==> src/rtl/uart_pkg.sv <==
// Shared UART definitions: FSM state encoding, data width and default bit timing.
// The PAR state exists only when UART_TX_PARITY_EN is defined.
package uart_pkg;

    localparam int unsigned DATA_BITS            = 8;
    localparam int unsigned CLKS_PER_BIT_DEFAULT = 868;
    localparam int unsigned BAUD_W               = 16;
    localparam int unsigned BIT_W                = $clog2(DATA_BITS);

    typedef enum logic [2:0] {
        S_IDLE  = 3'd0,
        S_START = 3'd1,
        S_DATA  = 3'd2,
`ifdef UART_TX_PARITY_EN
        S_PAR   = 3'd3,
`endif
        S_STOP  = 3'd4
    } tx_state_e;

`ifdef UART_TX_PARITY_EN
    function automatic logic even_parity(input logic [DATA_BITS-1:0] b);
        return ^b;
    endfunction
`endif

endpackage

==> src/rtl/uart_tx_fifo.sv <==
// Synchronous byte FIFO with registered full/empty flags and a sticky overflow flag.
// Pushes are qualified by the pre-edge full flag; a dropped push leaves contents unchanged.
module uart_tx_fifo #(
    parameter int unsigned DEPTH = 8,
    parameter int unsigned WIDTH = 8
) (
    input  logic             clk_i,
    input  logic             rst_i,
    input  logic             wr_en_i,
    input  logic [WIDTH-1:0] wr_data_i,
    input  logic             rd_en_i,
    input  logic             clr_ovf_i,
    output logic [WIDTH-1:0] rd_data_c,
    output logic             full_o,
    output logic             empty_o,
    output logic             overflow_o
);

    localparam int unsigned AW = $clog2(DEPTH);
    localparam int unsigned CW = AW + 1;

    logic [WIDTH-1:0] mem_q [DEPTH];
    logic [AW-1:0]    wr_ptr_q, wr_ptr_d;
    logic [AW-1:0]    rd_ptr_q, rd_ptr_d;
    logic [CW-1:0]    count_q, count_d;
    logic             full_q, full_d;
    logic             empty_q, empty_d;
    logic             ovf_q, ovf_d;
    logic             push, pop, drop;

    always_comb begin
        push     = wr_en_i && !full_q;
        drop     = wr_en_i && full_q;
        pop      = rd_en_i && !empty_q;
        wr_ptr_d = wr_ptr_q;
        rd_ptr_d = rd_ptr_q;
        count_d  = count_q;
        if (push) begin
            wr_ptr_d = wr_ptr_q + AW'(1);
        end
        if (pop) begin
            rd_ptr_d = rd_ptr_q + AW'(1);
        end
        case ({push, pop})
            2'b10:   count_d = count_q + CW'(1);
            2'b01:   count_d = count_q - CW'(1);
            default: count_d = count_q;
        endcase
        full_d  = (count_d == CW'(DEPTH));
        empty_d = (count_d == CW'(0));
        // A dropped write wins over a simultaneous clear
        if (drop) begin
            ovf_d = 1'b1;
        end else if (clr_ovf_i) begin
            ovf_d = 1'b0;
        end else begin
            ovf_d = ovf_q;
        end
    end

    always_ff @(posedge clk_i or posedge rst_i) begin
        if (rst_i) begin
            wr_ptr_q <= '0;
            rd_ptr_q <= '0;
            count_q  <= '0;
            full_q   <= 1'b0;
            empty_q  <= 1'b1;
            ovf_q    <= 1'b0;
        end else begin
            wr_ptr_q <= wr_ptr_d;
            rd_ptr_q <= rd_ptr_d;
            count_q  <= count_d;
            full_q   <= full_d;
            empty_q  <= empty_d;
            ovf_q    <= ovf_d;
        end
    end

    always_ff @(posedge clk_i) begin
        if (push) begin
            mem_q[wr_ptr_q] <= wr_data_i;
        end
    end

    assign rd_data_c  = mem_q[rd_ptr_q];
    assign full_o     = full_q;
    assign empty_o    = empty_q;
    assign overflow_o = ovf_q;

endmodule

==> src/rtl/uart_tx_responder.sv <==
// FIFO-buffered UART transmitter: 8N1 frames, or 8E1 when UART_TX_PARITY_EN is defined.
// The serial line register follows the FSM state by one cycle, so it falls two edges after a write.
module uart_tx_responder
    import uart_pkg::*;
#(
    parameter int unsigned CLKS_PER_BIT = CLKS_PER_BIT_DEFAULT,
    parameter int unsigned FIFO_DEPTH   = 8
) (
    input  logic       CLK100MHZ,
    input  logic       reset,
    input  logic       wr_en,
    input  logic [7:0] wr_data,
    input  logic       clr_ovf,
    output logic       full,
    output logic       empty,
    output logic       busy,
    output logic       overflow,
    output logic       uart_rxd_out
);

    tx_state_e            state_q, state_d;
    logic [BAUD_W-1:0]    baud_q, baud_d;
    logic [BIT_W-1:0]     bit_q, bit_d;
    logic [DATA_BITS-1:0] shift_q, shift_d;
    logic                 tx_q, tx_d;
    logic                 busy_q, busy_d;
    logic                 pop;
    logic                 bit_end;
    logic                 last_bit;
    logic [DATA_BITS-1:0] fifo_rd_data_c;
    logic                 fifo_full, fifo_empty, fifo_ovf;
`ifdef UART_TX_PARITY_EN
    logic                 parity_q, parity_d;
`endif

    uart_tx_fifo #(
        .DEPTH (FIFO_DEPTH),
        .WIDTH (DATA_BITS)
    ) u_fifo (
        .clk_i      (CLK100MHZ),
        .rst_i      (reset),
        .wr_en_i    (wr_en),
        .wr_data_i  (wr_data),
        .rd_en_i    (pop),
        .clr_ovf_i  (clr_ovf),
        .rd_data_c  (fifo_rd_data_c),
        .full_o     (fifo_full),
        .empty_o    (fifo_empty),
        .overflow_o (fifo_ovf)
    );

    // Next-state, counters, shift register and line value
    always_comb begin
        state_d  = state_q;
        bit_d    = bit_q;
        shift_d  = shift_q;
        pop      = 1'b0;
`ifdef UART_TX_PARITY_EN
        parity_d = parity_q;
`endif
        bit_end  = (baud_q == BAUD_W'(CLKS_PER_BIT - 1));
        last_bit = (bit_q == BIT_W'(DATA_BITS - 1));
        baud_d   = (state_q == S_IDLE || bit_end) ? '0 : baud_q + BAUD_W'(1);

        case (state_q)
            S_IDLE: begin
                if (!fifo_empty) begin
                    pop     = 1'b1;
                    shift_d = fifo_rd_data_c;
`ifdef UART_TX_PARITY_EN
                    parity_d = even_parity(fifo_rd_data_c);
`endif
                    state_d = S_START;
                end
            end
            S_START: begin
                if (bit_end) begin
                    bit_d   = '0;
                    state_d = S_DATA;
                end
            end
            S_DATA: begin
                if (bit_end) begin
                    shift_d = shift_q >> 1;
                    if (last_bit) begin
                        bit_d   = '0;
`ifdef UART_TX_PARITY_EN
                        state_d = S_PAR;
`else
                        state_d = S_STOP;
`endif
                    end else begin
                        bit_d = bit_q + BIT_W'(1);
                    end
                end
            end
`ifdef UART_TX_PARITY_EN
            S_PAR: begin
                if (bit_end) begin
                    state_d = S_STOP;
                end
            end
`endif
            S_STOP: begin
                // Chain straight into the next start bit when more bytes are queued
                if (bit_end) begin
                    if (!fifo_empty) begin
                        pop     = 1'b1;
                        shift_d = fifo_rd_data_c;
`ifdef UART_TX_PARITY_EN
                        parity_d = even_parity(fifo_rd_data_c);
`endif
                        state_d = S_START;
                    end else begin
                        state_d = S_IDLE;
                    end
                end
            end
            default: state_d = S_IDLE;
        endcase

        case (state_q)
            S_START: tx_d = 1'b0;
            S_DATA:  tx_d = shift_q[0];
`ifdef UART_TX_PARITY_EN
            S_PAR:   tx_d = parity_q;
`endif
            default: tx_d = 1'b1;
        endcase

        busy_d = (state_d != S_IDLE);
    end

    always_ff @(posedge CLK100MHZ or posedge reset) begin
        if (reset) begin
            state_q  <= S_IDLE;
            baud_q   <= '0;
            bit_q    <= '0;
            shift_q  <= '0;
            tx_q     <= 1'b1;
            busy_q   <= 1'b0;
`ifdef UART_TX_PARITY_EN
            parity_q <= 1'b0;
`endif
        end else begin
            state_q  <= state_d;
            baud_q   <= baud_d;
            bit_q    <= bit_d;
            shift_q  <= shift_d;
            tx_q     <= tx_d;
            busy_q   <= busy_d;
`ifdef UART_TX_PARITY_EN
            parity_q <= parity_d;
`endif
        end
    end

    assign full         = fifo_full;
    assign empty        = fifo_empty;
    assign overflow     = fifo_ovf;
    assign busy         = busy_q;
    assign uart_rxd_out = tx_q;

endmodule

==> config.mk <==
export PLATFORM = ihp-sg13g2
export DESIGN_NAME = uart_tx_responder
export DESIGN_NICKNAME = d
export VERILOG_FILES = /design/src/rtl/uart_pkg.sv /design/src/rtl/uart_tx_fifo.sv /design/src/rtl/uart_tx_responder.sv
export SDC_FILE = /design/constraint.sdc
export NUM_CORES = 1
export LEC_CHECK = 0
export BUFFER_PORTS_ARGS = -buffer_cell sg13g2_buf_2
export CAP_MARGIN = 15
export CORE_ASPECT_RATIO = 1.1
export CORE_UTILIZATION = 40
export CTS_CLUSTER_SIZE = 5
export DETAILED_ROUTE_END_ITERATION = 8
export GPL_TIMING_DRIVEN = 0
export PLACE_DENSITY_LB_ADDON = 0.1
export RECOVER_POWER = 50
export SYNTH_ARGS = -nofsm -noshare
export SYNTH_HDL_FRONTEND = slang
export SYNTH_SLANG_ARGS = --single-unit
==> constraint.sdc <==
create_clock -name CLK100MHZ -period 1.5 [get_ports CLK100MHZ]
set_input_delay 0.3 -clock CLK100MHZ [delete_from_list [all_inputs] [get_ports CLK100MHZ]]
set_output_delay 0.3 -clock CLK100MHZ [all_outputs]
set_load 0.03 [all_outputs]
# Yosys cells after proc, flatten, opt, wreduce, memory -nomap -nowiden
# Memory sizes are Yosys's and may differ from the RTL's.
# Cells that the tools add are included.
# op_classes
n_addsub	6
n_eq_ne	11
muxes	25
n_reduce_logical	14
# op_table
cell	n
2-to-1 mux 3 bit	8
2-to-1 mux 8 bit	3
one-hot mux 8 bit (3 select lines)	1
adder 16 x 1 -> 16 bit (second input constant)	1
equality test 16 x 10 -> 1 bit (second input constant)	1
2-to-1 mux 16 bit	1
one-hot mux 3 bit (4 select lines)	1
adder 3 x 1 -> 3 bit (second input constant)	3
one-hot mux 4 bit (2 select lines)	1
2-to-1 mux 1 bit	7
equality test 3 bit (second input constant)	2
!= test 2 bit (second input constant)	3
one-hot mux 3 bit (2 select lines)	1
AND reduction 3 bit	2
nonzero test 3 bit	2
adder 4 x 1 -> 4 bit (second input constant)	1
equality test 4 bit (second input constant)	1
zero test 4 bit	1
one-hot mux 1 bit (2 select lines)	2
nonzero test 2 bit	2
subtractor 4 x 1 -> 4 bit (second input constant)	1
equality test 3 x 1 -> 1 bit (second input constant)	1
equality test 3 x 2 -> 1 bit (second input constant)	1
logical AND 1 bit	3
5 further kinds	6
# totals
output_inout_bits	5
ram_bits	64
inputBits	12
register_bits	45
wordCells	69
n_memories	1
# mem_list
memory	depth	word_bits	read_ports	rd_clocked_by_memory_dff	write_ports	line	source
u_fifo.mem_q	8	8	1	0	1	uart_tx_fifo.sv:22	logic [WIDTH-1:0] mem_q [DEPTH];

# Depth between registers and ports, before layout
# Gate-level depths: netlist (run 1).
# logic_depth
ltp_word	7
depth_mapped	9
ltp_nobuf	6

# Modules after synthesis
# A second synthesis (run 1) with hierarchy kept.
# unflattened
cells_unflattened	395
hier_area_um2	9452.8
# by_module_without_submodules
mod	area_per_inst_um2	seq_area_each_um2	cells_per_inst	instances
uart_tx_fifo	6382.9	3772.1	230	1
uart_tx_responder	3069.9	1567.6	165	1

# Least setup slack after synthesis (run 1)
# No wires, ideal clock.
# synth_path
path_kind	register to register
start	register baud_q[5]
end	register u_fifo.rd_ptr_q[2]
setup_time_ns	0.126
path_slack_ns	0.284
period_less_slack_ns	1.216
stages_incl_launch_ff	9
arrival_ns	1.091
path_buffers	2
required_ns	1.374
cell_sequence	dfrbpq_1 buf_8 nand4_1 nor4_2 a21o_1 buf_4 and3_1 and2_1 xor2_1
# synth_via
elab_chain_len	4
# synth_lines
element	line	source
start, declared	uart_tx_responder.sv:22	logic [BAUD_W-1:0] baud_q, baud_d;
start signal, assigned	uart_tx_responder.sv:147	baud_q <= baud_d;
equality test 16 x 10 -> 1 bit	uart_tx_responder.sv:61	bit_end = (baud_q == BAUD_W'(CLKS_PER_BIT - 1));
2-to-1 mux 1 bit	uart_tx_responder.sv:106	if (bit_end) begin
one-hot mux 1 bit (2 select lines)	uart_tx_responder.sv:65	case (state_q)
logical AND 1 bit	uart_tx_fifo.sv:34	pop = rd_en_i && !empty_q;
end signal, assigned	uart_tx_fifo.sv:71	rd_ptr_q <= rd_ptr_d;
end, declared	uart_tx_fifo.sv:24	logic [AW-1:0] rd_ptr_q, rd_ptr_d;
# Every way passes these cells.
# A chain may end at the register's enable or synchronous reset.

# Worst setup path in the final report (run 1)
# layout_path
start	register u_fifo.rd_ptr_q[0]
end	register shift_q[0]
# layout_via
elab_chain_len	4
# layout_lines
element	line	source
memory (8 x 8 bit) *	n/a	
2-to-1 mux 8 bit *	uart_tx_responder.sv:67, uart_tx_responder.sv:107	
2-to-1 mux 8 bit	uart_tx_responder.sv:106	
one-hot mux 8 bit (3 select lines) *	uart_tx_responder.sv:65	
end signal, assigned	uart_tx_responder.sv:149	shift_q <= shift_d;
end, declared	uart_tx_responder.sv:24	logic [DATA_BITS-1:0] shift_q, shift_d;
# Mark *: on every way between the ends. The rest lies on a longest branch, timed or not. The select of a mux whose other input is x is not followed.

==> results of run 1 <==
## cell families after synthesis
kind of cell           Yosys count
AO/OA/AOI/OAI                   44
XOR/XNOR                        25
buffers and inverters           55
flip-flops                     109
multiplexers                    90
other                            1
AND/OR/NAND/NOR                117
## cells in the final DEF, fill, tap and decap left out, types with 6 or more instances in the layout
| master | instances |
|---|---|
| sg13g2_o21ai_1 | 18 |
| sg13g2_a21oi_1 | 19 |
| sg13g2_nor2_1 | 36 |
| sg13g2_nor3_1 | 6 |
| sg13g2_mux4_1 | 16 |
| sg13g2_nor4_1 | 8 |
| sg13g2_nand3_1 | 8 |
| sg13g2_dfrbpq_1 | 109 |
| sg13g2_xor2_1 | 9 |
| sg13g2_buf_16 | 16 |
| sg13g2_buf_1 | 44 |
| sg13g2_nand2_1 | 20 |
| sg13g2_buf_2 | 16 |
| sg13g2_mux2_1 | 74 |
| sg13g2_nor2b_1 | 14 |
| sg13g2_inv_1 | 19 |
| sg13g2_tiehi | 64 |
| sg13g2_xnor2_1 | 16 |
## metrics by stage
step,util (%),area [µm²]
2_1_floorplan,-,10000
3_3_place_gp,43.3,10100
3_5_place_dp,43.8,10200
4_1_cts,47.1,11000
5_1_grt,47.3,11000
6_report,47.3,11000
## per-layer routing
metal / wire, µm / vias up / track usage (%)
Metal2: 7680 / 1533 / 13.9
Metal1: - / 1787 / -
Metal5: 0 / - / 0
Metal3: 6620 / 31 / 9.19
Metal4: 176 / 0 / 0
## final cells by class
type	instances	area (µm²)	share of cell area, %
multi-input combinational	276	3780	34.3
timing repair buffer	28	243	2.20
clock inverter	3	16.3	0.148
clock buffer	17	749	6.80
sequential	109	5340	48.4
buffer	39	350	3.18
tie	64	464	4.21
inverter	16	87.1	0.790
## worst max-delay path, cell delays in order (launching register included)
cell and delay (ps):
sg13g2_dfrbpq_1 170, sg13g2_buf_2 110, sg13g2_buf_8 130, sg13g2_buf_2 130, sg13g2_buf_4 180, sg13g2_mux4_1 250
sg13g2_a21oi_1 140, sg13g2_o21ai_1 90, sg13g2_mux2_1 120
## what timing repair did
item | CTS | global route
pin swaps | 0 | 1
resized for setup | 7 | 4
endpoints found under the setup margin | 18 | 14
cloned | 0 | 0
setup buffers | 0 | 4
hold endpoints to repair | 0 | 0
## power by group
part / switching [W] / internal [W] / total (W)
Combinational: 0.000516 / 0.000878 / 0.00139
Sequential: 0.000324 / 0.00525 / 0.00558
Clock: 0.000807 / 0.00160 / 0.00241
Total: 0.00165 / 0.00773 / 0.00938
## worst max path at each step
stage / from / depth (start not counted) / end / slack [ps]
after floorplan: reset / 1 / baud_q[0] / 210
after global placement: reset / 2 / u_fifo.wr_ptr_q[1] / -200
after detailed placement: u_fifo.rd_ptr_q[0] / 8 / shift_q[0] / -520
after CTS: u_fifo.rd_ptr_q[0] / 8 / shift_q[0] / 7
after global routing: baud_q[5] / 8 / u_fifo.count_q[2] / 2
final: u_fifo.rd_ptr_q[0] / 8 / shift_q[0] / 80
## registers in the layout, summed over array words and instances (netlist names)
name,flops
u_fifo.mem_q,64
u_fifo.full_o,1
u_fifo.overflow_o,1
bit_q,3
u_fifo.count_q,4
uart_rxd_out,1
u_fifo.wr_ptr_q,3
baud_q,16
u_fifo.rd_ptr_q,3
u_fifo.empty_o,1
state_q,3
busy,1
shift_q,8
## cells in the mapped netlist, drive strengths merged (7+ instances only)
cell type | number | area, µm²
nor4 | 10 | 131
nand2 | 21 | 156
nor2b | 14 | 127
mux4 | 16 | 610
xnor2 | 16 | 232
nand3 | 8 | 72.6
nor3 | 7 | 70.8
dfrbpq | 109 | 5340
nor2 | 37 | 272
o21ai | 18 | 163
mux2 | 74 | 1340
xor2 | 9 | 131
buf | 39 | 347
a21oi | 19 | 172
inv | 16 | 87.1
==> results.cfg, run 1 <==
[run_status]
run_status = finished with violations
violations_in_the_final_reports = max-fanout violations

[layout]
area.growth.synth_to_final_pct = 15.4
fillerInstances = 1336
post_layout_nonfiller_instances = 552
insertedDiodeCount = 0
layout.nets = 563
drive_gt1_share_pct = 8.51

[route]
detail_route.wl_per_cell_um = 26.2
finalWirelength_um = 14500
drt-pass1-iter-count = 4
remaining_drc_errors = 0
first_iter_violations = 104
ant_nets = 0
dr_total_vias = 3351
avgViaCountPerCell = 6.07

[setup_path]
ff2ff_setup_slack_ps = 80
reg2reg_to = shift_q[0]
worstPathRequired_ps = 1680
critPathCaptureType = flop
criticalPathCategory = reg -> reg
worst_setup_path_start_kind = flop
critPathArrivalTime_ps = 1600
crit-reg2reg-launch = u_fifo.rd_ptr_q[0]
ff2ff_path_depth = 8
worst-path-max-fanout = 8

[yosys]
post_synth_xor_area_fraction_pct = 3.80
mappedNetlistArea_um2 = 9560
yosysWarningCount = 1
synthMuxAreaShare_pct = 20.4
yosys.cell_types.count = 34
post_synth_and_or_nand_nor_area_fraction_pct = 10.9
synth_ff_type = sg13g2_dfrbpq_1
synth_compound_area_share_pct = 4.36
post_syn_instances = 441
synthesis.area_per_instance_um2 = 21.7
synth_comb_area_leader = multiplexers
synth-seq-area-share_pct = 55.9
synth.ff_latch_count = 109

[die]
fp.dieArea_um2 = 36000
fp.coreArea_um2 = 23300
taps_inserted = 0
dieHeight_um = 197
initial_utilization_pct = 41.0
placementRows = 42
fp.dieW_um = 182
io_pins = 17

[timing]
drv_fanout = 1
tns_setup_ps = 0
finalCritPeriodShare_pct = 94.9
slew_headroom_pct = 86.5
skew_ps = 3.19
fmax_mhz = 703
setup_repair_after_global_routing_missed_its_margin = false
fin_hold_ws_ps = 217
worstMarginPinSlew_ps = 339
maxSlewViolCount = 0
worst_slack_ps = 77.1
final.min_clock_period_ps = 1420
timing.final.setup_violations = 0
hold_viol_final = 0

[placement]
routability_driven_placement_congestion_ratio = 0.453
numPlacedInstances = 528
port_buffers = 8
detailedPlacementHpwl_um = 10500
place_worst_setup_slack_ps = -519

[min_path]
worstHoldPathCells = 3
hold_path_startpoint = wr_en
hold_path_end = u_fifo.overflow_o
hold_path_class = in -> reg

[pwr]
post-layout-total-power_w = 0.00938
p_per_area_nw_per_um2 = 851
static_leakage_nw = 832
ir_worst_vdd_mv = 14.5

[global_route]
grt-ovfl-total = 0
initial_antenna_violation_count = 0
first_global_vias = 3573
grt_use_total_pct = 5.64
first_pass_grt_wire_length_um = 23100
grt_start_max_net_pins = 17

[job]
cap_violations = 0

[clock_network]
h-tree-depth = 4
clock_latency_ps = 290
cts_made_buffers = 17
clock_path_buffers = 2
cts_hold_buf = 0
cts_root_buffer = sg13g2_buf_8
tritoncts = built
clk_pin_slew_worst_paths_ps = 30
clock_sink_count = 109
(Power assumes the default switching activity.)
==> inputs of run 2 (changes only) <==
--- a/config.mk
+++ b/config.mk
@@ -13,7 +13,7 @@
 export DETAILED_ROUTE_END_ITERATION = 8
 export GPL_TIMING_DRIVEN = 0
 export PLACE_DENSITY_LB_ADDON = 0.1
-export RECOVER_POWER = 50
+export RECOVER_POWER = 100
 export SYNTH_ARGS = -nofsm -noshare
 export SYNTH_HDL_FRONTEND = slang
 export SYNTH_SLANG_ARGS = --single-unit
==> constraint.sdc (replaced) <==
create_clock -name CLK100MHZ -period 1.5 [get_ports CLK100MHZ]
set_input_delay 0.075 -clock CLK100MHZ [delete_from_list [all_inputs] [get_ports CLK100MHZ]]
set_output_delay 0.075 -clock CLK100MHZ [all_outputs]
set_load 0.03 [all_outputs]
==> run 2 against run 1 <==
Compared with the run above: the flow still finishes with violations (max-fanout violations); sequential power about the same; first-iteration DRC count is the same; sequential share of layout area down 0.14 points; power is 0.16% higher; wire length increased by 0.15%; fmax increased by 0.17%; design area grew 0.28%; die area unchanged; critical endpoint unchanged.
==> results.cfg, run 2 (synthesized netlist as in run 1, its figures left out) <==
[run_status]
run_status = finished with violations
violations_in_the_final_reports = max-fanout violations

[timing]
slew_headroom_pct = 86.3
finalCritPeriodShare_pct = 94.7
final.min_clock_period_ps = 1420
skew_ps = 3.19
timing.final.setup_violations = 0
fmax_mhz = 704
worstMarginPinSlew_ps = 342
setup_repair_after_global_routing_missed_its_margin = false
fin_hold_ws_ps = 73.5
drv_fanout = 1
maxSlewViolCount = 0
hold_viol_final = 0

[pwr]
p_seq_share_pct = 59.4
cellInternalPower_w = 0.00774
power.combinational.fraction_pct = 14.9
sw_frac_of_total_pct = 17.6
ir_worst_vdd_mv = 14.5
clock_power_share_pct = 25.7
p_per_area_nw_per_um2 = 850
static_leakage_nw = 831
switching_power_w = 0.00165

[setup_path]
criticalPathCategory = reg -> reg
critical_path_depth = 8
critPathCaptureType = flop
critical_path_buf_inv_count = 4
worstPathRequired_ps = 1680
crit_top_cell = sg13g2_buf_2
cpLargestDelayFamily = buffers and inverters
critPathArrivalTime_ps = 1600
worst_path_largest_cell_delay_ps = 250
path_cells = buf_2 > buf_8 > buf_2 > buf_4 > mux4_1 > a21oi_1 > o21ai_1 > mux2_1
worst_setup_path_start_kind = flop
ff2ff_path_depth = 8
cp_slowest_cell = sg13g2_mux4_1
ff2ff_setup_slack_ps = 80
worst-path-max-fanout = 8

[route]
dr_total_vias = 3367
drt-pass1-iter-count = 4
finalWirelength_um = 14500
avgViaCountPerCell = 6.08
detail_route.wl_per_cell_um = 26.2
remaining_drc_errors = 0
ant_nets = 0
first_iter_violations = 104

[global_route]
first_global_vias = 3576
grt-ovfl-total = 0
first_pass_grt_wire_length_um = 23100
grt_use_total_pct = 5.64
initial_antenna_violation_count = 0
grt_start_max_net_pins = 17

[layout]
area.growth.synth_to_final_pct = 15.7
drive_gt1_share_pct = 8.30
final_common_cell = sg13g2_dfrbpq_1
layout.nets = 565
max_flop_register = u_fifo.mem_q
fillerInstances = 1334
insertedDiodeCount = 0
biggestRegsByFlops = u_fifo.mem_q (64), baud_q (16), shift_q (8)
largest_reg_flops = 64
stdcell_area_um2 = 11100
final_cell_mix = sg13g2_dfrbpq_1 (109), sg13g2_mux2_1 (74), sg13g2_tiehi (64), sg13g2_buf_1 (45), sg13g2_nor2_1 (36)

[clock_network]
clk_pin_slew_worst_paths_ps = 30
cts_root_buffer = sg13g2_buf_8
clock_latency_ps = 290
tritoncts = built
cts_made_buffers = 17
clock_path_buffers = 2
h-tree-depth = 4
clock_sink_count = 109

[job]
cap_violations = 0

[placement]
detailedPlacementHpwl_um = 10500
routability_driven_placement_congestion_ratio = 0.453
port_buffers = 8
dpl-instance-area_um2 = 10200

[die]
placementRows = 42
fp.dieArea_um2 = 36000
initial_utilization_pct = 41.0
io_pins = 17
fp.coreArea_um2 = 23300
taps_inserted = 0
dieHeight_um = 197
fp.dieW_um = 182

[min_path]
worstHoldPathCells = 2
hold_path_class = in -> reg
run 2: cell types whose count changed in the layout (fill, tap and decap cells not counted):
cell	before	now
sg13g2_dlygate4sd3_1	0	2
sg13g2_buf_1	44	45
sg13g2_buf_2	16	15
run 2: metrics by stage:
step	util, %	worst slack, ps	power [W]	instances	TNS, ps
after CTS	47.3	7.21	0.00948	550	0
after global routing	47.4	2.08	0.00976	554	0
after detailed placement	43.8	-519	0.00702	528	-3960
after floorplan	-	284	0.00668	504	0
final	47.4	79.5	0.00940	554	0
after global placement	43.3	-6.63	0.00698	512	-6.63
run 2: worst paths after layout:
path                                          from                  to
worst max-delay path            u_fifo.rd_ptr_q[0]          shift_q[0]
worst min-delay path                    wr_data[7]  u_fifo.mem_q[4][7]
worst max register to register  u_fifo.rd_ptr_q[0]          shift_q[0]
worst min register to register   u_fifo.count_q[2]   u_fifo.count_q[2]
max in group asynchronous                    reset      u_fifo.empty_o
min in group asynchronous                    reset          shift_q[6]
run 2: per-layer routing:
metal / global-route usage [%] / share of wire [%] / up-vias / wire length (µm)
Metal3: 9.19 / 46 / 31 / 6630
Metal4: 0 / 1.5 / 0 / 211
Metal5: 0 / 0 / - / 0
Metal2: 13.9 / 53 / 1545 / 7660
Metal1: - / - / 1791 / -
run 2: power by group through the flow:
stage	logic, W	registers [W]	clock network [W]
6_report	0.00140	0.00558	0.00241
5_1_grt	0.00154	0.00565	0.00256
4_1_cts	0.00143	0.00559	0.00246
3_5_place_dp	0.00140	0.00562	0
3_3_place_gp	0.00137	0.00561	0
2_1_floorplan	0.00116	0.00552	0
run 2: final cells by class:
type	instances	area, µm²	area share [%]
clock inverter	3	16.3	0.148
timing repair buffer	30	276	2.49
multi-input combinational	276	3780	34.2
inverter	16	87.1	0.788
tie	64	464	4.20
sequential	109	5340	48.3
clock buffer	17	749	6.78
buffer	39	348	3.15
run 2: what timing repair did:
item                                    CTS  global route
setup buffers                             0             4
hold endpoints to repair                  1             0
pin swaps                                 0             1
hold buffers                              2             0
gates resized for setup                   7             4
endpoints found under the setup margin   18            14
==> inputs of run 3 (changes only) <==
--- a/config.mk
+++ b/config.mk
@@ -12,7 +12,6 @@
 export CTS_CLUSTER_SIZE = 5
 export DETAILED_ROUTE_END_ITERATION = 8
 export GPL_TIMING_DRIVEN = 0
-export PLACE_DENSITY_LB_ADDON = 0.1
 export RECOVER_POWER = 100
 export SYNTH_ARGS = -nofsm -noshare
 export SYNTH_HDL_FRONTEND = slang
==> run 3 against run 2 <==
Compared with the run above: the run still ends with max-fanout violations unresolved; via count shrank 1.0%; largest cell class unchanged; hold slack got worse by 35 ps; global-route usage about the same; clock power about the same; sequential share of layout area grew 0.15 points; combinational power about the same; core utilization is 0.13 points lower; clock-buffer cell count did not move; design area shrank 0.28%; first-iteration DRC count increased by 42%; worst setup slack improved by 22 ps; clock skew grew 1.1 ps.
==> results.cfg, run 3 (synthesized netlist as in run 1, its figures left out) <==
[run_status]
run_status = finished with violations
violations_in_the_final_reports = max-fanout violations

[timing]
timing.final.setup_violations = 0
worstMarginPinSlew_ps = 379
skew_ps = 4.31
hold_viol_final = 0
final.min_clock_period_ps = 1400
maxSlewViolCount = 0
finalCritPeriodShare_pct = 93.2
drv_fanout = 1
fmax_mhz = 715
setup_repair_after_global_routing_missed_its_margin = false
fin_hold_ws_ps = 38.7
slew_headroom_pct = 84.9

[global_route]
grtUsagemetal2_pct = 14.2
grt_start_max_net_pins = 17
first_pass_grt_wire_length_um = 23300
grt_util_metal3_pct = 9.00
top_usage_layer = Metal2
first_global_vias = 3544
gr-usage-metal4_pct = 0
grt-ovfl-total = 0
grt_use_total_pct = 5.65
initial_antenna_violation_count = 0

[route]
remaining_drc_errors = 0
dr_total_vias = 3333
first_iter_violations = 148
drt-pass1-iter-count = 6
finalWirelength_um = 14500
detail_route.wl_per_cell_um = 26.3
avgViaCountPerCell = 6.07
ant_nets = 0

[clock_network]
clk_pin_slew_worst_paths_ps = 30
clock_latency_ps = 300
clock_sink_count = 109
h-tree-depth = 4
cts_root_buffer = sg13g2_buf_8
tritoncts = built
cts_made_buffers = 17
clock_path_buffers = 2

[layout]
largest_reg_flops = 64
drive_gt1_share_pct = 8.56
register_area_um2 = 5340
max_flop_register = u_fifo.mem_q
multi_input_comb_area_um2 = 3790
fillerInstances = 1285
final_common_cell = sg13g2_dfrbpq_1
post_layout_nonfiller_instances = 549
final_cell_mix = sg13g2_dfrbpq_1 (108), sg13g2_mux2_1 (74), sg13g2_tiehi (64), sg13g2_buf_1 (41), sg13g2_nor2_1 (36)
biggestRegsByFlops = u_fifo.mem_q (64), baud_q (16), shift_q (8)
final_core_utilization_pct = 47.3
layout.nets = 560
insertedDiodeCount = 0
area.growth.synth_to_final_pct = 15.4
stdcell_area_um2 = 11000

[pwr]
p_per_area_nw_per_um2 = 856
static_leakage_nw = 842
ir_worst_vdd_mv = 4.81

[job]
cap_violations = 0

[die]
fp.dieArea_um2 = 36000
taps_inserted = 0
fp.dieW_um = 182
initial_utilization_pct = 41.0
fp.coreArea_um2 = 23300
placementRows = 42
dieHeight_um = 197
io_pins = 17

[placement]
dpl-instance-area_um2 = 10200
numPlacedInstances = 526
detailedPlacementHpwl_um = 10400
routability_driven_placement_congestion_ratio = 0.457
port_buffers = 8

[setup_path]
ff2ff_setup_slack_ps = 100
criticalPathCategory = reg -> reg
critPathCaptureType = flop
worstPathRequired_ps = 1680
critPathArrivalTime_ps = 1570
worst-path-max-fanout = 8
worst_setup_path_start_kind = flop

[min_path]
hold_path_class = in -> async
## run 3: final timing paths
path | start | to | depth (start not counted)
min in group CLK100MHZ | wr_data[2] | u_fifo.mem_q[1][2] | 2
max | u_fifo.rd_ptr_q[1] | shift_q[3] | 8
min | reset | u_fifo.overflow_o | 2
max reg2reg | u_fifo.rd_ptr_q[1] | shift_q[3] | 8
min reg2reg | u_fifo.count_q[2] | u_fifo.count_q[2] | 1
max in group asynchronous | reset | baud_q[8] | 5
## run 3: cell type report
class	count	area share, %
Sequential cell	109	48.4
Multi-Input combinational cell	276	34.4
Clock buffer	17	6.80
Tie cell	64	4.21
Buffer	39	3.16
Timing Repair Buffer	25	2.11
Inverter	16	0.790
Clock inverter	3	0.148
## run 3: where the power goes
group / total [W] / internal [W] / switching [W]
clock network: 0.00242 / 0.00160 / 0.000820
registers: 0.00560 / 0.00525 / 0.000343
logic: 0.00142 / 0.000888 / 0.000529
total: 0.00944 / 0.00774 / 0.00169
## run 3: repair_timing
item	in CTS	in global routing
setup buffers	0	1
endpoints found under the setup margin	18	18
pin swaps	0	4
hold endpoints to repair	1	0
hold buffers	2	0
gates resized for setup	7	5
## run 3: through the flow
step                TNS, ps  setup slack, ps  total power, W
global route              0             1.54         0.00980
CTS                       0             26.4         0.00951
finish                    0              102         0.00944
detailed placement    -3300             -462         0.00704
floorplan                 0              284         0.00668
global placement          0             49.7         0.00696
## run 3: routing by layer
layer / routed length [µm] / share of wire, % / up-vias
Metal3: 6320 / 44 / 31
Metal1: - / - / 1783
Metal4: 166 / 1.1 / 0
Metal2: 7980 / 55 / 1519
Metal5: 0 / 0 / -
## run 3: worst max-delay path, stage by stage (launching register included)
cell             delay, ps
sg13g2_dfrbpq_1        170
sg13g2_buf_1           100
sg13g2_buf_2           190
sg13g2_buf_1           150
sg13g2_buf_2           180
sg13g2_mux4_1          160
sg13g2_a21oi_1         140
sg13g2_o21ai_1          80
sg13g2_mux2_1          110
